This run uses the IHP SG13G2 PDK with a modified .lib file. The gates' delay, capacitance and power values were changed, so the results differ from those of the original IHP SG13G2. The other PDK files (.lef, .gds, wire RC) are unchanged.

**src/rtl/sr04_scan_scheduler.sv**
```systemverilog
// Round-robin HC-SR04 scan controller. It fires one sensor per shot, times the echo of the
// selected sensor, and publishes a result strobe plus a per-sensor "near" flag.
module sr04_scan_scheduler #(
    parameter int N_SENSORS    = 4,
    parameter int TRIG_CYCLES  = 500,
    parameter int ECHO_TIMEOUT = 1500000,
    parameter int GUARD_CYCLES = 500000,
    parameter int CNT_W        = 24
) (
    input  logic                 clk,
    input  logic                 reset,
    input  logic                 enable,
    input  logic [CNT_W-1:0]     near_thresh,
    input  logic [N_SENSORS-1:0] echo,
    output logic [N_SENSORS-1:0] trig,
    output logic                 dist_valid,
    output logic [2:0]           dist_idx,
    output logic [CNT_W-1:0]     dist_width,
    output logic                 dist_timeout,
    output logic [N_SENSORS-1:0] near_flags,
    output logic                 busy
);

    localparam int SEL_W  = $clog2(N_SENSORS);
    localparam int MAX_TE = (TRIG_CYCLES > ECHO_TIMEOUT) ? TRIG_CYCLES : ECHO_TIMEOUT;
    localparam int MAX_T  = (MAX_TE > GUARD_CYCLES) ? MAX_TE : GUARD_CYCLES;
    localparam int TMR_W  = $clog2(MAX_T + 1);

    localparam logic [TMR_W-1:0]     TRIG_END  = TMR_W'(TRIG_CYCLES);
    localparam logic [TMR_W-1:0]     WAIT_END  = TMR_W'(ECHO_TIMEOUT - 1);
    localparam logic [TMR_W-1:0]     GUARD_END = TMR_W'(GUARD_CYCLES - 1);
    localparam logic [CNT_W-1:0]     WIDTH_END = CNT_W'(ECHO_TIMEOUT - 1);
    localparam logic [SEL_W-1:0]     SEL_LAST  = SEL_W'(N_SENSORS - 1);
    localparam logic [N_SENSORS-1:0] ONE_HOT   = N_SENSORS'(1);

    typedef enum logic [2:0] {S_IDLE, S_TRIG, S_WAIT_RISE, S_MEASURE, S_GUARD} state_t;

    state_t               state;
    logic [SEL_W-1:0]     sel;
    logic [TMR_W-1:0]     cnt;
    logic [CNT_W-1:0]     width;
    logic [N_SENSORS-1:0] sync1, sync2;
    logic                 echo_s, echo_prev, rise;
    logic                 report, report_tmo;

    function automatic logic [CNT_W-1:0] sat_width(input logic tmo, input logic [CNT_W-1:0] w);
        return tmo ? {CNT_W{1'b1}} : w;
    endfunction

    function automatic logic is_near(input logic tmo, input logic [CNT_W-1:0] w,
                                     input logic [CNT_W-1:0] thr);
        return !tmo && (w < thr);
    endfunction

    // Echo lines are asynchronous; only the selected sensor's synchronized bit is observed.
    always_ff @(posedge clk) begin
        sync1     <= echo;
        sync2     <= sync1;
        echo_prev <= echo_s;
    end

    assign echo_s = sync2[sel];
    assign rise   = echo_s && !echo_prev;
    assign busy   = (state != S_IDLE);

    always_comb begin
        report     = 1'b0;
        report_tmo = 1'b0;
        case (state)
            S_WAIT_RISE: begin
                if (!rise && cnt == WAIT_END) begin
                    report     = 1'b1;
                    report_tmo = 1'b1;
                end
            end
            S_MEASURE: begin
                if (!echo_s) begin
                    report = 1'b1;
                end else if (width == WIDTH_END) begin
                    report     = 1'b1;
                    report_tmo = 1'b1;
                end
            end
            default: begin
                report     = 1'b0;
                report_tmo = 1'b0;
            end
        endcase
    end

    always_ff @(posedge clk) begin
        if (reset) begin
            state        <= S_IDLE;
            sel          <= '0;
            cnt          <= '0;
            width        <= '0;
            trig         <= '0;
            dist_valid   <= 1'b0;
            dist_idx     <= '0;
            dist_width   <= '0;
            dist_timeout <= 1'b0;
            near_flags   <= '0;
        end else begin
            dist_valid <= 1'b0;
            if (report) begin
                dist_valid      <= 1'b1;
                dist_idx        <= 3'(sel);
                dist_width      <= sat_width(report_tmo, width);
                dist_timeout    <= report_tmo;
                near_flags[sel] <= is_near(report_tmo, width, near_thresh);
            end
            case (state)
                S_IDLE: begin
                    trig <= '0;
                    if (enable) begin
                        state <= S_TRIG;
                        cnt   <= '0;
                    end
                end
                S_TRIG: begin
                    // Pulse rises on the first TRIG cycle and drops after TRIG_CYCLES cycles.
                    if (cnt == TRIG_END) begin
                        trig  <= '0;
                        cnt   <= '0;
                        state <= S_WAIT_RISE;
                    end else begin
                        trig <= ONE_HOT << sel;
                        cnt  <= cnt + 1'b1;
                    end
                end
                S_WAIT_RISE: begin
                    if (rise) begin
                        width <= '0;
                        state <= S_MEASURE;
                    end else if (report) begin
                        cnt   <= '0;
                        state <= S_GUARD;
                    end else begin
                        cnt <= cnt + 1'b1;
                    end
                end
                S_MEASURE: begin
                    if (report) begin
                        cnt   <= '0;
                        state <= S_GUARD;
                    end else begin
                        width <= width + 1'b1;
                    end
                end
                S_GUARD: begin
                    if (cnt == GUARD_END) begin
                        cnt   <= '0;
                        sel   <= (sel == SEL_LAST) ? '0 : sel + 1'b1;
                        state <= enable ? S_TRIG : S_IDLE;
                    end else begin
                        cnt <= cnt + 1'b1;
                    end
                end
                default: state <= S_IDLE;
            endcase
        end
    end

endmodule

```
**config.mk**
```make
export PLATFORM = ihp-sg13g2
export DESIGN_NAME = sr04_scan_scheduler
export DESIGN_NICKNAME = d
export VERILOG_FILES = /design/src/rtl/sr04_scan_scheduler.sv
export SDC_FILE = /design/constraint.sdc
export NUM_CORES = 1
export LEC_CHECK = 0
export BUFFER_PORTS_ARGS = -buffer_cell sg13g2_buf_1
export CAP_MARGIN = 10
export CELL_PAD_IN_SITES_DETAIL_PLACEMENT = 0
export CELL_PAD_IN_SITES_GLOBAL_PLACEMENT = 1
export CORE_UTILIZATION = 24
export DETAILED_ROUTE_END_ITERATION = 7
export LIB_FILES = /design/modified/sg13g2_stdcell_typ_1p20V_25C.lib
export PLACE_DENSITY = 0.52
export SLEW_MARGIN = 20
export SYNTH_ARGS = -nofsm -noshare
export SYNTH_HDL_FRONTEND = slang
export SYNTH_SLANG_ARGS = --single-unit
export TNS_END_PERCENT = 100
```
**constraint.sdc**
```tcl
create_clock -name clk -period 2.7 [get_ports clk]
set_input_delay 0.54 -clock clk [delete_from_list [all_inputs] [get_ports clk]]
set_output_delay 0.54 -clock clk [all_outputs]
set_load 0.02 [all_outputs]
```
**ihp-sg13g2_excerpts/config.mk**
```make
# From ihp-sg13g2/config.mk (excerpt)
# The design's config.mk overrides what is set with ?=.
export DONT_USE_CELLS += \
sg13g2_lgcp_1 \
sg13g2_sighold \
sg13g2_slgcp_1 \
sg13g2_dfrbp_2
export CORE_MARGIN ?= 17.5
export PLACE_DENSITY ?= 0.65
export MIN_ROUTING_LAYER    ?= Metal2
export MAX_ROUTING_LAYER    ?= Metal5
```
**ihp-sg13g2_excerpts/tech.lef**
```lef
# From ihp-sg13g2/lef/sg13g2_tech.lef (excerpt)
LAYER Metal2
  TYPE ROUTING ;
  DIRECTION VERTICAL ;
  PITCH 0.48 ;
  WIDTH 0.20 ;
END Metal2
LAYER Metal3
  TYPE ROUTING ;
  DIRECTION HORIZONTAL ;
  PITCH 0.42 ;
  WIDTH 0.20 ;
END Metal3
LAYER Metal4
  TYPE ROUTING ;
  DIRECTION VERTICAL ;
  PITCH 0.48 ;
  WIDTH 0.20 ;
END Metal4
LAYER Metal5
  TYPE ROUTING ;
  DIRECTION HORIZONTAL ;
  PITCH 0.42 ;
  WIDTH 0.20 ;
END Metal5
# From ihp-sg13g2/lef/sg13g2_stdcell.lef (excerpt)
SITE CoreSite
  CLASS CORE ;
  SIZE 0.48 BY 3.78 ;
END CoreSite
```
**ihp-sg13g2_excerpts/setRC.tcl**
```tcl
# From ihp-sg13g2/setRC.tcl (excerpt)
# Resistance in kohm and capacitance in pF, per um of wire. Final timing uses extracted values instead.
set_layer_rc -layer Metal2 -resistance 2.53519E-03 -capacitance 1.69121E-04
set_layer_rc -layer Metal3 -resistance 1.54329E-03 -capacitance 1.82832E-04
set_layer_rc -layer Metal4 -resistance 6.31424E-04 -capacitance 1.66454E-04
set_layer_rc -layer Metal5 -resistance 6.84051E-04 -capacitance 8.57431E-05
set_wire_rc -signal -resistance 2.07259E-03 -capacitance 1.73072E-04
set_wire_rc -clock -resistance 2.48603E-03 -capacitance 1.44812E-04
```
**ihp-sg13g2_excerpts/modified/cells.lib**
```liberty
/* Modified .lib (not the original IHP SG13G2 values) */
/* Excerpt of the modified library that the flow read. Cells: for some kinds of gate, the type with
   the most total area after synthesis of the first run. Some cells of the worst setup path after
   layout of the first run are included. Delay tables are given for some arcs of that path, cut to
   the rows and columns near its slews and loads. Where several tables fit an arc's edges, the
   slowest sets its delay; tables that set no delay on this path are left out. The other tables are
   samples, cut to their first index points. Everything else is left out. */
/* /design/modified/sg13g2_stdcell_typ_1p20V_25C.lib (modified) */
library (sg13g2_stdcell_typ_1p20V_25C) {
  delay_model : table_lookup;
  capacitive_load_unit (1,pf);
  leakage_power_unit : "1pW";
  time_unit : "1ns";
  voltage_unit : "1V";
  nom_voltage : 1.2;
  power_lut_template (POWER_7x7ds1) {
    variable_1 : input_transition_time;
    variable_2 : total_output_net_capacitance;
  }
  lu_table_template (TIMING_DELAY_7x7ds1) {
    variable_1 : input_net_transition;
    variable_2 : total_output_net_capacitance;
  }
  power_lut_template (passive_POWER_7x1ds1) {
    variable_1 : input_transition_time;
  }
  cell (sg13g2_a21oi_1) {
    area : 9.072;
    cell_leakage_power : 172.86;
    pin (Y) {
      direction : "output";
      function : "!((A1*A2)+B1)";
      internal_power () {
        related_pin : "B1";
        rise_power (POWER_7x7ds1) {
          index_1 ("0.0186, 0.0966");
          index_2 ("0.001, 0.0234, 0.039");
          values ( \
            "0.00200635, 0.00240666, 0.00236973", \
            "0.00195317, 0.00218401, 0.00222698" \
          );
        }
      }
    }
    pin (A1) {
      direction : "input";
      capacitance : 0.00364684;
      rise_capacitance : 0.00361296;
      fall_capacitance : 0.00368072;
    }
    pin (A2) {
      direction : "input";
      capacitance : 0.00368988;
      rise_capacitance : 0.00374594;
      fall_capacitance : 0.00363382;
    }
    pin (B1) {
      direction : "input";
      capacitance : 0.00348273;
      rise_capacitance : 0.00356805;
      fall_capacitance : 0.00339743;
    }
  }
  cell (sg13g2_a221oi_1) {
    area : 14.5152;
    pin (Y) {
      direction : "output";
      function : "!((A1*A2)+(B1*B2)+C1)";
      timing () {
        related_pin : "B1";
        timing_sense : negative_unate;
        timing_type : combinational;
        when : "(A1 * !A2 * B2 * !C1)";
        cell_rise (TIMING_DELAY_7x7ds1) {
          index_1 ("0.0966, 0.174");
          index_2 ("0.001, 0.0234, 0.039");
          values ( \
            "0.145305, 0.387881, 0.552281", \
            "0.168487, 0.418781, 0.583595" \
          );
        }
      }
    }
    pin (A1) {
      direction : "input";
      capacitance : 0.00358953;
      rise_capacitance : 0.00355891;
      fall_capacitance : 0.00362014;
    }
    pin (A2) {
      direction : "input";
      capacitance : 0.00363299;
      rise_capacitance : 0.00369142;
      fall_capacitance : 0.00357457;
    }
    pin (B1) {
      direction : "input";
      capacitance : 0.00353868;
      rise_capacitance : 0.00352861;
      fall_capacitance : 0.00354875;
    }
    pin (B2) {
      direction : "input";
      capacitance : 0.00365491;
      rise_capacitance : 0.00373315;
      fall_capacitance : 0.00357669;
    }
    pin (C1) {
      direction : "input";
      capacitance : 0.00345564;
      rise_capacitance : 0.00354938;
      fall_capacitance : 0.0033619;
    }
  }
  cell (sg13g2_and2_1) {
    area : 9.072;
    cell_leakage_power : 277.972;
    pin (X) {
      direction : "output";
      function : "(A*B)";
    }
    pin (A) {
      direction : "input";
      capacitance : 0.0031782;
      rise_capacitance : 0.00318046;
      fall_capacitance : 0.00317593;
    }
    pin (B) {
      direction : "input";
      capacitance : 0.00317015;
      rise_capacitance : 0.00323687;
      fall_capacitance : 0.00310343;
    }
  }
  cell (sg13g2_and4_1) {
    area : 14.5152;
    pin (X) {
      direction : "output";
      function : "(A*B*C*D)";
      timing () {
        related_pin : "C";
        timing_sense : positive_unate;
        timing_type : combinational;
        cell_rise (TIMING_DELAY_7x7ds1) {
          index_1 ("0.0966, 0.174");
          index_2 ("0.001, 0.0234, 0.039");
          values ( \
            "0.257456, 0.388558, 0.459897", \
            "0.291331, 0.424234, 0.495767" \
          );
        }
      }
    }
    pin (A) {
      direction : "input";
      capacitance : 0.00296221;
      rise_capacitance : 0.0029455;
      fall_capacitance : 0.00297893;
    }
    pin (B) {
      direction : "input";
      capacitance : 0.00311974;
      rise_capacitance : 0.00316282;
      fall_capacitance : 0.00307664;
    }
    pin (C) {
      direction : "input";
      capacitance : 0.00311399;
      rise_capacitance : 0.00316871;
      fall_capacitance : 0.00305926;
    }
    pin (D) {
      direction : "input";
      capacitance : 0.00312394;
      rise_capacitance : 0.00319046;
      fall_capacitance : 0.0030574;
    }
  }
  cell (sg13g2_buf_4) {
    area : 14.5152;
    cell_leakage_power : 408.198;
    pin (X) {
      direction : "output";
      function : "A";
    }
    pin (A) {
      direction : "input";
      capacitance : 0.00403534;
      rise_capacitance : 0.00420653;
      fall_capacitance : 0.00386417;
    }
  }
  cell (sg13g2_buf_8) {
    area : 23.5872;
    pin (X) {
      direction : "output";
      function : "A";
      timing () {
        related_pin : "A";
        timing_sense : positive_unate;
        timing_type : combinational;
        cell_rise (TIMING_DELAY_7x7ds1) {
          index_1 ("0.0966, 0.174, 0.3294");
          index_2 ("0.001, 0.1872");
          values ( \
            "0.147075, 0.263281", \
            "0.185693, 0.304982", \
            "0.241535, 0.367831" \
          );
        }
      }
    }
    pin (A) {
      direction : "input";
      capacitance : 0.0093367;
      rise_capacitance : 0.00949265;
      fall_capacitance : 0.00918076;
    }
  }
  cell (sg13g2_dfrbpq_1) {
    area : 48.9888;
    cell_leakage_power : 576.883;
    pin (Q) {
      direction : "output";
      function : "IQ";
      timing () {
        related_pin : "CLK";
        timing_sense : non_unate;
        timing_type : rising_edge;
        cell_rise (TIMING_DELAY_7x7ds1) {
          index_1 ("0.0186, 0.0966, 0.174");
          index_2 ("0.001, 0.0234");
          values ( \
            "0.248536, 0.352274", \
            "0.308274, 0.412926", \
            "0.349088, 0.453548" \
          );
        }
      }
    }
    pin (CLK) {
      direction : "input";
      capacitance : 0.00288047;
      rise_capacitance : 0.00308812;
      fall_capacitance : 0.0026382;
      internal_power () {
        rise_power (passive_POWER_7x1ds1) {
          index_1 ("0.0186, 0.0966, 0.174");
          values ( \
            "0.0187796, 0.0181228, 0.0181677" \
          );
        }
      }
    }
    pin (D) {
      direction : "input";
      capacitance : 0.0014764;
      rise_capacitance : 0.00146591;
      fall_capacitance : 0.00148691;
    }
    pin (RESET_B) {
      direction : "input";
      capacitance : 0.00529013;
      rise_capacitance : 0.00530045;
      fall_capacitance : 0.00528152;
    }
    ff (IQ,IQN) {
      clear : "RESET_B'";
      clocked_on : "CLK";
      next_state : "D";
    }
  }
  cell (sg13g2_inv_1) {
    area : 5.4432;
    cell_leakage_power : 74.3438;
    pin (Y) {
      direction : "output";
      function : "!(A)";
      timing () {
        related_pin : "A";
        timing_sense : negative_unate;
        timing_type : combinational;
        cell_rise (TIMING_DELAY_7x7ds1) {
          index_1 ("0.0186, 0.0966");
          index_2 ("0.001, 0.0234");
          values ( \
            "0.0345487, 0.142627", \
            "0.0669201, 0.213997" \
          );
        }
      }
    }
    pin (A) {
      direction : "input";
      capacitance : 0.00367034;
      rise_capacitance : 0.00373658;
      fall_capacitance : 0.00360411;
    }
  }
  cell (sg13g2_mux4_1) {
    area : 38.1024;
    cell_leakage_power : 627.716;
    pin (X) {
      direction : "output";
      function : "(A0*(!S0*!S1))+(A1*(S0*!S1))+(A2*(!S0*S1))+(A3*(S0*S1))";
      timing () {
        related_pin : "A0";
        timing_sense : positive_unate;
        timing_type : combinational;
        cell_rise (TIMING_DELAY_7x7ds1) {
          index_1 ("0.0186, 0.0966, 0.174");
          index_2 ("0.001, 0.0234");
          values ( \
            "0.19249, 0.304045", \
            "0.238624, 0.350368", \
            "0.277204, 0.390275" \
          );
        }
      }
    }
    pin (A0) {
      direction : "input";
      capacitance : 0.00281022;
      rise_capacitance : 0.00285414;
      fall_capacitance : 0.00276631;
    }
    pin (A1) {
      direction : "input";
      capacitance : 0.00278734;
      rise_capacitance : 0.00282856;
      fall_capacitance : 0.00274613;
    }
    pin (A2) {
      direction : "input";
      capacitance : 0.00280886;
      rise_capacitance : 0.00285103;
      fall_capacitance : 0.00276669;
    }
    pin (A3) {
      direction : "input";
      capacitance : 0.00287124;
      rise_capacitance : 0.00291222;
      fall_capacitance : 0.00283024;
    }
    pin (S0) {
      direction : "input";
      capacitance : 0.00833127;
      rise_capacitance : 0.00992897;
      fall_capacitance : 0.00673357;
    }
    pin (S1) {
      direction : "input";
      capacitance : 0.00506823;
      rise_capacitance : 0.00512403;
      fall_capacitance : 0.00501243;
    }
  }
  cell (sg13g2_nand4_1) {
    area : 10.8864;
    cell_leakage_power : 85.1618;
    pin (Y) {
      direction : "output";
      function : "!(A*B*C*D)";
      timing () {
        related_pin : "B";
        timing_sense : negative_unate;
        timing_type : combinational;
        cell_fall (TIMING_DELAY_7x7ds1) {
          index_1 ("0.0966, 0.174");
          index_2 ("0.001, 0.0234, 0.039");
          values ( \
            "0.110699, 0.320596, 0.460741", \
            "0.131711, 0.355218, 0.496394" \
          );
        }
      }
    }
    pin (A) {
      direction : "input";
      capacitance : 0.00292845;
      rise_capacitance : 0.00296052;
      fall_capacitance : 0.00289637;
    }
    pin (B) {
      direction : "input";
      capacitance : 0.00307055;
      rise_capacitance : 0.00316912;
      fall_capacitance : 0.00297196;
    }
    pin (C) {
      direction : "input";
      capacitance : 0.00308965;
      rise_capacitance : 0.00320119;
      fall_capacitance : 0.00297811;
    }
    pin (D) {
      direction : "input";
      capacitance : 0.00305933;
      rise_capacitance : 0.0031837;
      fall_capacitance : 0.00293497;
    }
  }
  cell (sg13g2_nor2_1) {
    area : 7.2576;
    cell_leakage_power : 112.776;
    pin (Y) {
      direction : "output";
      function : "!(A+B)";
      timing () {
        related_pin : "B";
        timing_sense : negative_unate;
        timing_type : combinational;
        cell_rise (TIMING_DELAY_7x7ds1) {
          index_1 ("0.0966, 0.174, 0.3294");
          index_2 ("0.001, 0.0234");
          values ( \
            "0.0594847, 0.207252", \
            "0.0720877, 0.241178", \
            "0.0892873, 0.300763" \
          );
        }
      }
      internal_power () {
        related_pin : "B";
        rise_power (POWER_7x7ds1) {
          index_1 ("0.0186, 0.0966, 0.174");
          index_2 ("0.001, 0.0234, 0.039");
          values ( \
            "0.00283408, 0.00336417, 0.00336735", \
            "0.00272824, 0.0030428, 0.00308786", \
            "0.00292375, 0.00301473, 0.00303889" \
          );
        }
      }
    }
    pin (A) {
      direction : "input";
      capacitance : 0.00410492;
      rise_capacitance : 0.00406644;
      fall_capacitance : 0.00414339;
    }
    pin (B) {
      direction : "input";
      capacitance : 0.00394073;
      rise_capacitance : 0.00404024;
      fall_capacitance : 0.00384121;
    }
  }
  cell (sg13g2_o21ai_1) {
    area : 9.072;
    cell_leakage_power : 163.366;
    pin (Y) {
      direction : "output";
      function : "!((A1+A2)*B1)";
      timing () {
        related_pin : "A1";
        timing_sense : negative_unate;
        timing_type : combinational;
        cell_rise (TIMING_DELAY_7x7ds1) {
          index_1 ("0.0186, 0.0966");
          index_2 ("0.001, 0.0234, 0.039");
          values ( \
            "0.106278, 0.355567, 0.526265", \
            "0.151604, 0.407091, 0.578238" \
          );
        }
      }
    }
    pin (A1) {
      direction : "input";
      capacitance : 0.00502361;
      rise_capacitance : 0.00516163;
      fall_capacitance : 0.00488559;
    }
    pin (A2) {
      direction : "input";
      capacitance : 0.00497749;
      rise_capacitance : 0.00525603;
      fall_capacitance : 0.00469895;
    }
    pin (B1) {
      direction : "input";
      capacitance : 0.00478235;
      rise_capacitance : 0.00491643;
      fall_capacitance : 0.00464826;
    }
  }
  cell (sg13g2_or4_1) {
    area : 14.5152;
    cell_leakage_power : 213.467;
    pin (X) {
      direction : "output";
      function : "(A+B+C+D)";
      timing () {
        related_pin : "A";
        timing_sense : positive_unate;
        timing_type : combinational;
        cell_rise (TIMING_DELAY_7x7ds1) {
          index_1 ("0.0186, 0.0966, 0.174");
          index_2 ("0.001, 0.0234");
          values ( \
            "0.101325, 0.205787", \
            "0.165945, 0.270177", \
            "0.210598, 0.316683" \
          );
        }
      }
    }
    pin (A) {
      direction : "input";
      capacitance : 0.00336421;
      rise_capacitance : 0.00338133;
      fall_capacitance : 0.00334708;
    }
    pin (B) {
      direction : "input";
      capacitance : 0.0032463;
      rise_capacitance : 0.00329193;
      fall_capacitance : 0.00320068;
    }
    pin (C) {
      direction : "input";
      capacitance : 0.00320371;
      rise_capacitance : 0.00326998;
      fall_capacitance : 0.00313745;
    }
    pin (D) {
      direction : "input";
      capacitance : 0.00309698;
      rise_capacitance : 0.00323254;
      fall_capacitance : 0.00296141;
    }
  }
  cell (sg13g2_tiehi) {
    area : 7.2576;
    cell_leakage_power : 63.292;
    pin (L_HI) {
      direction : "output";
      function : "1";
    }
  }
  cell (sg13g2_xor2_1) {
    area : 14.5152;
    cell_leakage_power : 290.163;
    pin (X) {
      direction : "output";
      function : "(A^B)";
      timing () {
        related_pin : "B";
        timing_sense : positive_unate;
        timing_type : combinational;
        when : "!A";
        cell_fall (TIMING_DELAY_7x7ds1) {
          index_1 ("0.0966, 0.174");
          index_2 ("0.001, 0.0234");
          values ( \
            "0.16378, 0.25482", \
            "0.194812, 0.288143" \
          );
        }
      }
    }
    pin (A) {
      direction : "input";
      capacitance : 0.00608999;
      rise_capacitance : 0.00616247;
      fall_capacitance : 0.00601749;
    }
    pin (B) {
      direction : "input";
      capacitance : 0.00544375;
      rise_capacitance : 0.00552978;
      fall_capacitance : 0.00535772;
    }
  }
}
```
Results with the modified .lib:
The excerpt's cells in the synthesized netlist of the first run
{"cell_type": "dfrbpq_1", "count": 95, "total_area_um2": 4653.9}
{"cell_type": "a21oi_1", "count": 62, "total_area_um2": 562.5}
{"cell_type": "nor2_1", "count": 60, "total_area_um2": 435.5}
{"cell_type": "xor2_1", "count": 28, "total_area_um2": 406.4}
{"cell_type": "nand4_1", "count": 28, "total_area_um2": 304.8}
{"cell_type": "o21ai_1", "count": 28, "total_area_um2": 254.0}
{"cell_type": "buf_4", "count": 13, "total_area_um2": 188.7}
{"cell_type": "buf_8", "count": 8, "total_area_um2": 188.7}
{"cell_type": "a221oi_1", "count": 12, "total_area_um2": 174.2}
{"cell_type": "and2_1", "count": 18, "total_area_um2": 163.3}
{"cell_type": "and4_1", "count": 10, "total_area_um2": 145.2}
{"cell_type": "inv_1", "count": 24, "total_area_um2": 130.6}
{"cell_type": "mux4_1", "count": 1, "total_area_um2": 38.1}
{"cell_type": "or4_1", "count": 2, "total_area_um2": 29.0}
{"cell_type": "tiehi", "count": 1, "total_area_um2": 7.3}
{"cell_type": "other types (19)", "count": 234, "total_area_um2": 2236.9}
{"cell_type": "total", "count": 624, "total_area_um2": 9919.1}

Slew, load and delay along the final worst setup path of the first run
Loads are pin plus wire capacitance. Wire resistance can move a delay away from a plain table lookup.
{"block": "layout_launch", "path_type": "register to register", "launch_clock_arrival_ns": 0.5230}
{"cell_type": "dfrbpq_1", "arc": "CLK->Q", "edge_in_out": "rise->rise", "input_wire_delay_ns": 0.0000, "input_transition_ns": 0.0542, "load_cap_pF": 0.0120, "arc_delay_ns": 0.3270}
{"cell_type": "and3_2", "arc": "B->X", "edge_in_out": "rise->rise", "input_wire_delay_ns": 0.0001, "input_transition_ns": 0.0919, "load_cap_pF": 0.0297, "arc_delay_ns": 0.3257}
{"cell_type": "and4_1", "arc": "C->X", "edge_in_out": "rise->rise", "input_wire_delay_ns": 0.0006, "input_transition_ns": 0.1328, "load_cap_pF": 0.0138, "arc_delay_ns": 0.3483}
{"cell_type": "nand3_1", "arc": "B->Y", "edge_in_out": "rise->fall", "input_wire_delay_ns": 0.0002, "input_transition_ns": 0.1240, "load_cap_pF": 0.0068, "arc_delay_ns": 0.1410}
{"cell_type": "a221oi_1", "arc": "B1->Y", "edge_in_out": "fall->rise", "input_wire_delay_ns": 0.0001, "input_transition_ns": 0.1273, "load_cap_pF": 0.0106, "arc_delay_ns": 0.2593}
{"cell_type": "buf_8", "arc": "A->X", "edge_in_out": "rise->rise", "input_wire_delay_ns": 0.0001, "input_transition_ns": 0.2305, "load_cap_pF": 0.0423, "arc_delay_ns": 0.2328}
{"cell_type": "buf_2", "arc": "A->X", "edge_in_out": "rise->rise", "input_wire_delay_ns": 0.0006, "input_transition_ns": 0.0662, "load_cap_pF": 0.0327, "arc_delay_ns": 0.2005}
{"cell_type": "nand4_1", "arc": "B->Y", "edge_in_out": "rise->fall", "input_wire_delay_ns": 0.0004, "input_transition_ns": 0.1199, "load_cap_pF": 0.0070, "arc_delay_ns": 0.1744}
{"cell_type": "xor2_1", "arc": "B->X", "edge_in_out": "fall->fall", "input_wire_delay_ns": 0.0001, "input_transition_ns": 0.1486, "load_cap_pF": 0.0052, "arc_delay_ns": 0.2019}
{"cell_type": "nor2_1", "arc": "B->Y", "edge_in_out": "fall->rise", "input_wire_delay_ns": 0.0000, "input_transition_ns": 0.1035, "load_cap_pF": 0.0020, "arc_delay_ns": 0.0672}
{"block": "layout_path_end", "arrival_ns": 2.8032, "required_ns": 3.0238, "path_slack_ns": 0.2206}

Results with the modified .lib:
==> run metrics, run 1 <==
Global Route Usage Sum=4.999%; Relative slew margins=81.69%; CTS tree=done; Row Count=53; clk root buf=buf_8; Cells after Synth=roughly 620; final setup violating endpoints=0; DIE AREA=56790 um2; Tmin final=approximately 2.5 ns; Max Transition Viols Final=0; top cells by area, synth=dfrbpq_1 47%, a21oi_1 5.7%, nor2_1 4.4%; max incr delay on CP=0.35 ns; cell area after synthesis=9919 um2; failing checks=max-fanout violations; MaxCap Viol Count=0; share of layout cells above drive strength 1=~4.3%; Worst Setup End Kind=flip-flop; Power Density=416.1 nW/um2; gr ovfl total=0; Setup CP Type=flip-flop to flip-flop; Max VDD drop=3.644 mV; synth cell count leaders=95 x dfrbpq_1, 62 x a21oi_1, 60 x nor2_1; Seq cells post-synth=95; largest net degree at the start of global routing=17; unrepaired setup endpoints after global routing=true; Worst EP arrival=2.80 ns; vias in the first global route=4877; initial antenna violation count=0; Final Core Density=28.92%; Starting Density=24.39%; synthesized area per cell=15.90 um2; Layout area overhead=18.58%; Min Hold Slack=0.1179 ns; max-fanout violation count=1; library cells used by synthesis=34; DR pass1 iterations=4; post-synthesis sequential area ratio=a little under half; CTS H-Tree Depth=4; post-synth top area share=46.92%; slowest CP cell=and4_1; Iteration-0 DRC Markers=approximately 150; first-pass GRT wire length=32440 um; Routability Congestion=0.4753; CTS buffer count=17; Setup Skew=0.02997 ns; placed instance area=10970 um2; Die W=238.3 um; PortBufs=67; vias per inst=5.567; Tapcell Cnt=0; DRT Metal2 WL=11590 um; Hold Fails Final Rpt=0; status=finished with violations; post-detail-place hpwl=16340 um; Syn. warnings=1; via count=4543; Synth Flop Type=dfrbpq_1; post-synth top area cell=dfrbpq_1; nets=848; DRC viols=0; final instance area=11760 um2; Clk pin slew, worst setup/hold paths=roughly 0.05 ns; Fmax=403.3 MHz; Die Ht=238.3 um; wire per inst=25.34 um; Worst Tran Pin Value=0.4591 ns; Max FO, Critical Path=8; # hold bufs at CTS=0; clock buffer depth=2; count leader, synth=dfrbpq_1; # IOs=69; Crit path required time=3.02 ns; ANT nets after route=0; # clock sinks=95; Routed WL=20680 um; startpoint types=flip-flop; CP Cell Sequence=and3_2, and4_1, nand3_1, a221oi_1, buf_8, buf_2, nand4_1, xor2_1, nor2_1; Antenna diodes=0; core area=40680 um2; Pleak=approximately 2000 nW; Metal4 WL=105 um; worst skew pair latency=0.54 ns; final worst path period share=91.83%; hold crit path type=primary input to flip-flop; DR WL Metal3=8979 um
[report_power, final]
group | internal [W] | switching, W
registers | 0.00327 | 0.0000148
clock network | 0.000866 | 0.000462
logic | 0.000102 | 0.000180
[per-stage QoR]
step | total power, W | setup slack (ns) | TNS, ns | instances
floorplan | 0.003540 | 0.3393 | 0 | 718
global placement | 0.003624 | 0.1564 | 0 | 797
detailed placement | 0.003620 | 0.1678 | 0 | 797
CTS | 0.004937 | 0.09745 | 0 | 815
global route | 0.005032 | -0.01547 | -0.01547 | 816
finish | 0.004894 | 0.2206 | 0 | 816
[flip-flops by register name, indices dropped and copies added (netlist names)]
signal	flops
cnt	21
dist_idx	2
dist_timeout	1
dist_valid	1
dist_width	24
echo_prev	1
near_flags	4
sel	2
state	3
sync1	4
sync2	4
trig	4
width	24
[metal layers]
layer | GRT usage [%] | vias to the layer above | part of all wire, %
Metal5 | 0 | - | 0
Metal4 | 0 | 0 | 0.51
Metal3 | 8.058 | 20 | 43
Metal2 | 12.39 | 2023 | 56
Metal1 | - | 2500 | -
[worst max-delay path: cells and delay by family, from the launching register on]
family / cells / cell delay [ns]
xor+xnor: 1 / 0.20
compound gates: 1 / 0.26
flops: 1 / 0.33
buf+inv: 2 / 0.43
simple gates: 5 / 1.06
[cell type report]
type,instances,area (um2)
clock buffer,18,758.4
fill,2815,28910
inverter,24,130.6
multi-input combinational,446,4476
sequential,95,4656
tie,96,696.7
timing repair buffer,137,1045
[kinds of logic (layout without fill, tap and decap cells)]
group | Yosys count | after routing | share of synthesized area (%)
AO/OA/AOI/OAI | 116 | 116 | 11.65
other | 2 | 96 | 0.1463
flip-flops | 95 | 95 | 46.92
multiplexers | 1 | 1 | 0.3841
XOR/XNOR | 44 | 44 | 6.439
buffers and inverters | 81 | 179 | 8.030
AND/OR/NAND/NOR | 285 | 285 | 26.43
[placed cells by master (no fill, tap or decap), drive strengths merged]
master and count:
buf 155, tiehi 95, dfrbpq 95, a21oi 62, nor2 61, nor2b 48, nand2 31, o21ai 28
nand4 28, xor2 28, nand3 25, inv 24, nand2b 22, and2 18, xnor2 16, nor3 13
and3 13, a221oi 12, and4 10, nor4 8, a22oi 7, a21o 7, nand3b 3, or2 3
or4 2, mux4 1, tielo 1
[timing repair]
item | in CTS | in global routing
setup buffers | 0 | 1
setup endpoints to repair | 0 | 26
resized for setup | 0 | 6
[final timing paths]
path / slack, ns / end / start / cells past startpoint
worst min register to register: 0.32 / sync2[0]$_DFF_P_ / sync1[0]$_DFF_P_ / 0
worst max register to register: 0.22 / cnt[13]$_SDFFE_PP0P_ / width[3]$_SDFFE_PP0P_ / 9
worst min-delay path: 0.12 / sync1[2]$_DFF_P_ / echo[2] / 1
worst max-delay path: 0.22 / cnt[13]$_SDFFE_PP0P_ / width[3]$_SDFFE_PP0P_ / 9
Note: power is estimated with default switching activity, not from simulation.
==> run 2, diff against run 1 <==
- CORE_UTILIZATION: 24 -> 47
- CTS_CLUSTER_DIAMETER: unset -> 40
- CTS_CLUSTER_SIZE: unset -> 4
- PLACE_DENSITY: 0.52 -> 0.87
Results with the modified .lib:
==> run 2 against run 1 <==
Against the previous run:
- the run still ends with max-fanout violations unresolved
- clock skew fell by 0.018 ns
- hold slack improved by 0.023 ns
- fmax fell by 0.51%
- largest cell class unchanged
- worst setup slack got worse by 0.013 ns
- critical endpoint is now cnt[7]$_SDFFE_PP0P_
- wire length fell by 8.8%
- power fell by 0.79%
- critical path depth did not move
- count of clock-buffer cells in the layout did not move
==> run metrics, run 2 (same netlist as run 1, synthesis figures left out) <==
Setup Skew=0.01220 ns; vias per inst=between 5 and 6; Hold Fails Final Rpt=0; max incr delay on CP=roughly 0.37 ns; wire per inst=23.13 um; PortBufs=67; final setup violating endpoints=0; Antenna diodes=0; CTS buffer count=17; Worst EP arrival=2.82 ns; Int Power=between 0.004 and 0.005 W; # hold bufs at CTS=0; Reg power frac=67.6%; FF-to-FF path depth=9; Hold Path Origin=echo[3]; Setup CP Type=flip-flop to flip-flop; share of layout cells above drive strength 1=around 3.7%; Switching Power=around 0.00063 W; Layout area overhead=18.04%; slowest CP cell=and4_1; CTS H-Tree Depth=4; unrepaired setup endpoints after global routing=false; Max Transition Viols Final=0; worst reg2reg setup slack=0.21 ns; Worst Tran Pin Value=0.4389 ns; CP Cell Sequence=nor4_1, and4_1, nand3_1, a221oi_1, buf_2, buf_1, nand4_1, xnor2_1, nor2_1; initial antenna violation count=0; clock buffer depth=2; Fmax=401.3 MHz; Routability Congestion=0.4851; Relative slew margins=82.50%; Clk pin slew, worst setup/hold paths=0.05 ns; core area=20820 um2; Iteration-0 DRC Markers=339; DRC viols=0; nets=roughly 850; Global Route Usage Sum=7.951%; max-fanout violation count=1; Row Count=38; clk root buf=buf_8; RR Endpoint=cnt[7]$_SDFFE_PP0P_; Crit path required time=3.03 ns; post-detail-place hpwl=between 10000 and 15000 um; final worst path period share=92.30%; Starting Density=47.64%; Reg-to-Reg Start=width[5]$_SDFFE_PP0P_; Die Ht=180.3 um; status=finished with violations; # clock sinks=95; Tapcell Cnt=0; gr ovfl total=0; Pleak=694.7 nW; Max VDD drop=5.642 mV; largest net degree at the start of global routing=17; commonest cells after routing, fill and taps aside=129 x buf_1, 95 x dfrbpq_1, 95 x tiehi; vias in the first global route=between 4000 and 5000; DIE AREA=32500 um2; Sw Ratio=12.95%; cell depth of the worst setup path=9; ANT nets after route=0; delay-heaviest family, CP=simple AND/OR/NAND/NOR gates; Routed WL=18850 um; Power Density=414.7 nW/um2; # IOs=roughly 70; Largest regs=dist_width (24), width (24), cnt (21); setup tns final=0 ns; Worst Setup End Kind=flip-flop; startpoint types=flip-flop; hold crit path type=primary input to flip-flop; CTS tree=done; Finished Layout Cells=815; CP bufs+invs=2; Min-Delay Endpoint=sync1[3]$_DFF_P_; commonest non-fill, non-tap cell in the layout=buf_1; Clk pwr share=26.8%; power share of the combinational group=5.5%; DR pass1 iterations=5; hold path depth=1; failing checks=max-fanout violations; dpl cells=793; worst skew pair latency=0.52 ns; first-pass GRT wire length=30260 um; Tmin final=2.492 ns; MaxCap Viol Count=0; Max FO, Critical Path=8; via count=around 4700; Die W=180.3 um
-- run 2: per-stage QoR --
stage	utilization, %	area (um2)	power, W	setup WS (ns)	hold slack [ns]
global route	56.23	11710	0.004968	0.004607	0.07325
finish	56.23	11710	0.004856	0.2079	0.1408
CTS	56.06	11670	0.004873	0.02710	0.1115
floorplan	-	10600	0.003540	0.3393	0.2969
global placement	52.42	10920	0.003592	0.1133	0.2997
detailed placement	52.42	10920	0.003598	0.09171	0.3006
-- run 2: worst max-delay path by stage --
stage | start | endpoint | slack [ns]
global placement | width[5]$_SDFFE_PP0P_ | cnt[3]$_SDFFE_PP0P_ | 0.11
floorplan | width[2]$_SDFFE_PP0P_ | width[23]$_SDFFE_PP0P_ | 0.34
detailed placement | width[10]$_SDFFE_PP0P_ | cnt[7]$_SDFFE_PP0P_ | 0.09
CTS | width[10]$_SDFFE_PP0P_ | cnt[7]$_SDFFE_PP0P_ | 0.03
global route | width[10]$_SDFFE_PP0P_ | cnt[3]$_SDFFE_PP0P_ | 0.005
finish | width[5]$_SDFFE_PP0P_ | cnt[7]$_SDFFE_PP0P_ | 0.21
-- run 2: layer usage --
layer | routed length [um] | GRT usage [%] | vias up
Metal2 | 10660 | 21.37 | 2089
Metal4 | 613 | 0.02744 | 0
Metal1 | - | - | 2492
Metal5 | 0 | 0 | -
Metal3 | 7577 | 11.55 | 105
-- run 2: worst reg2reg max path, stage by stage, from the launching register on --
cell,delay (ns)
dfrbpq_1,0.35
nor4_1,0.25
and4_1,0.37
nand3_1,0.15
a221oi_1,0.19
buf_2,0.24
buf_1,0.29
nand4_1,0.20
xnor2_1,0.19
nor2_1,0.08
-- run 2: layout make-up --
type	count	area, um2
Clock buffer	18	758.4
Fill cell	1180	9114
Tie cell	96	696.7
Sequential cell	95	4654
Inverter	24	130.6
Timing Repair Buffer	136	1014
Multi-Input combinational cell	446	4454
-- run 2: power groups by stage --
stage	Clock [W]	Combinational, W	Sequential (W)
floorplan	0	0.000202	0.00334
detailed placement	0	0.000260	0.00334
global placement	0	0.000255	0.00334
CTS	0.00133	0.000262	0.00328
finish	0.00130	0.000269	0.00328
global route	0.00139	0.000299	0.00328
-- run 2: timing repair --
action                     in CTS  in global routing
setup endpoints to repair       0                 29
setup buffers                   0                  4
gates resized for setup         0                  2
==> run 3, diff against run 2 <==
- CTS_CLUSTER_SIZE: 4 -> 6
- RECOVER_POWER: unset -> 100
Results with the modified .lib:
==> run 3 against run 2 <==
Against the previous run:
- critical path depth stayed put
- utilization hardly changed
- the run still ends with max-fanout violations unresolved
- critical path type unchanged
- global-route usage stayed put
- first-iteration DRC count is 2.7% lower
- register-to-register slack hardly changed
- clock skew hardly changed
- highest routed layer unchanged
- final area hardly changed
- combinational power hardly changed
==> run metrics, run 3 (same netlist as run 1, synthesis figures left out) <==
worst setup path start=width[5]$_SDFFE_PP0P_; via count=4700; MaxCap Viol Count=0; Hold Path Origin=echo[3]; Setup Skew=~0.012 ns; CTS buffer count=17; Place WS=0.09171 ns; setup tns final=0 ns; Filler Cells Inserted=between 1000 and 1500; Antenna diodes=0; max incr delay on CP=between 0.3 and 0.4 ns; final worst path period share=92.29%; unrepaired setup endpoints after global routing=false; Relative slew margins=82.43%; nets=847; Max VDD drop=5.642 mV; clk root buf=buf_8; CTS tree=done; fin worst setup slack=~0.21 ns; post-detail-place hpwl=14860 um; Worst Setup End Kind=flip-flop; Row Count=38; Max Transition Viols Final=0; DR pass1 iterations=5; CTS H-Tree Depth=4; gr ovfl total=0; final setup violating endpoints=0; Routability Congestion=0.4851; Clk pin slew, worst setup/hold paths=0.05 ns; # IOs=69; commonest cells after routing, fill and taps aside=129 x buf_1, 95 x dfrbpq_1, 95 x tiehi; startpoint types=flip-flop; CP Cell Sequence=nor4_1, and4_1, nand3_1, a221oi_1, buf_2, buf_1, nand4_1, xnor2_1, nor2_1; core area=20820 um2; Crit path required time=around 3.0 ns; vias per inst=5.767; failing checks=max-fanout violations; Layout area overhead=18.00%; Die Ht=around 180 um; Tapcell Cnt=0; PortBufs=67; Starting Density=a little under half; worst skew pair latency=0.52 ns; vias in the first global route=4567; Pleak=694.5 nW; DIE AREA=32500 um2; share of layout cells above drive strength 1=3.436%; first-pass GRT wire length=30260 um; Global Route Usage Sum=between 7 and 8%; Largest regs=dist_width (24), width (24), cnt (21); Iteration-0 DRC Markers=330; Routed WL=approximately 19000 um; hold crit path type=primary input to flip-flop; Power Density=414.8 nW/um2; slowest CP cell=and4_1; status=finished with violations; Die W=180.3 um; # clock sinks=95; Reg-to-Reg Start=width[5]$_SDFFE_PP0P_; commonest non-fill, non-tap cell in the layout=buf_1; largest net degree at the start of global routing=17; # hold bufs at CTS=0; Max FO, Critical Path=8; ANT nets after route=0; clock buffer depth=2; initial antenna violation count=0; Tmin final=2.492 ns; Hold Fails Final Rpt=0; DRC viols=0; Fmax=401.3 MHz; wire per inst=between 20 and 25 um; Worst EP arrival=2.82 ns; Worst Tran Pin Value=around 0.44 ns; max-fanout violation count=1; Setup CP Type=flip-flop to flip-flop
==> run 3: cell count changes in the layout (fill, tap and decap cells not counted) <==
cell	delta
and3_1	+1
and3_2	-1
nor2b_1	+1
nor2b_2	-1
==> run 3: routing by layer <==
metal | vias up | track usage, % | wire length, um
Metal1 | 2495 | - | -
Metal3 | 109 | 11.55 | 7604
Metal5 | - | 0 | 0
Metal4 | 0 | 0.02744 | 652
Metal2 | 2096 | 21.37 | 10610
==> run 3: final timing paths <==
check,endpoint,cells after the start,slack (ns)
worst min-delay path,sync1[3]$_DFF_P_,1,0.14
worst max-delay path,cnt[7]$_SDFFE_PP0P_,9,0.21
worst max register to register,cnt[7]$_SDFFE_PP0P_,9,0.21
worst min register to register,sync2[3]$_DFF_P_,0,0.32
==> run 3: final cells by class <==
cell class | count | area, um2 | share of cell area, %
sequential | 95 | 4654 | 39.76
multi-input combinational | 446 | 4451 | 38.03
timing repair buffer | 136 | 1014 | 8.665
clock buffer | 18 | 758.4 | 6.480
tie | 96 | 696.7 | 5.953
inverter | 24 | 130.6 | 1.116
==> run 3: critical path, delay by kind of cell, from the launching register on <==
kind                   cells  cell delay (ns)
AO/OA/AOI/OAI              1             0.19
AND/OR/NAND/NOR            5             1.05
flip-flops                 1             0.35
XOR/XNOR                   1             0.19
buffers and inverters      2             0.53
==> run 3: metrics by stage <==
step                area [um2]  total power (W)  hold slack [ns]  util [%]  std cells
floorplan                10600         0.003540           0.2969         -        718
global placement         10920         0.003592           0.2997     52.42        793
detailed placement       10920         0.003598           0.3006     52.42        793
CTS                      11670         0.004873           0.1115     56.06        811
global route             11700         0.004968          0.07325     56.21        815
finish                   11700         0.004856           0.1408     56.21        815
==> run 3: what timing repair did <==
item                       in CTS  in global routing
setup endpoints to repair       0                 29
gates resized for setup         0                  2
setup buffers                   0                  4
==> run 3: power by group <==
part / internal [W] / switching [W]
logic: 0.0000941 / 0.000175
registers: 0.00327 / 0.0000137
clock network: 0.000863 / 0.000440
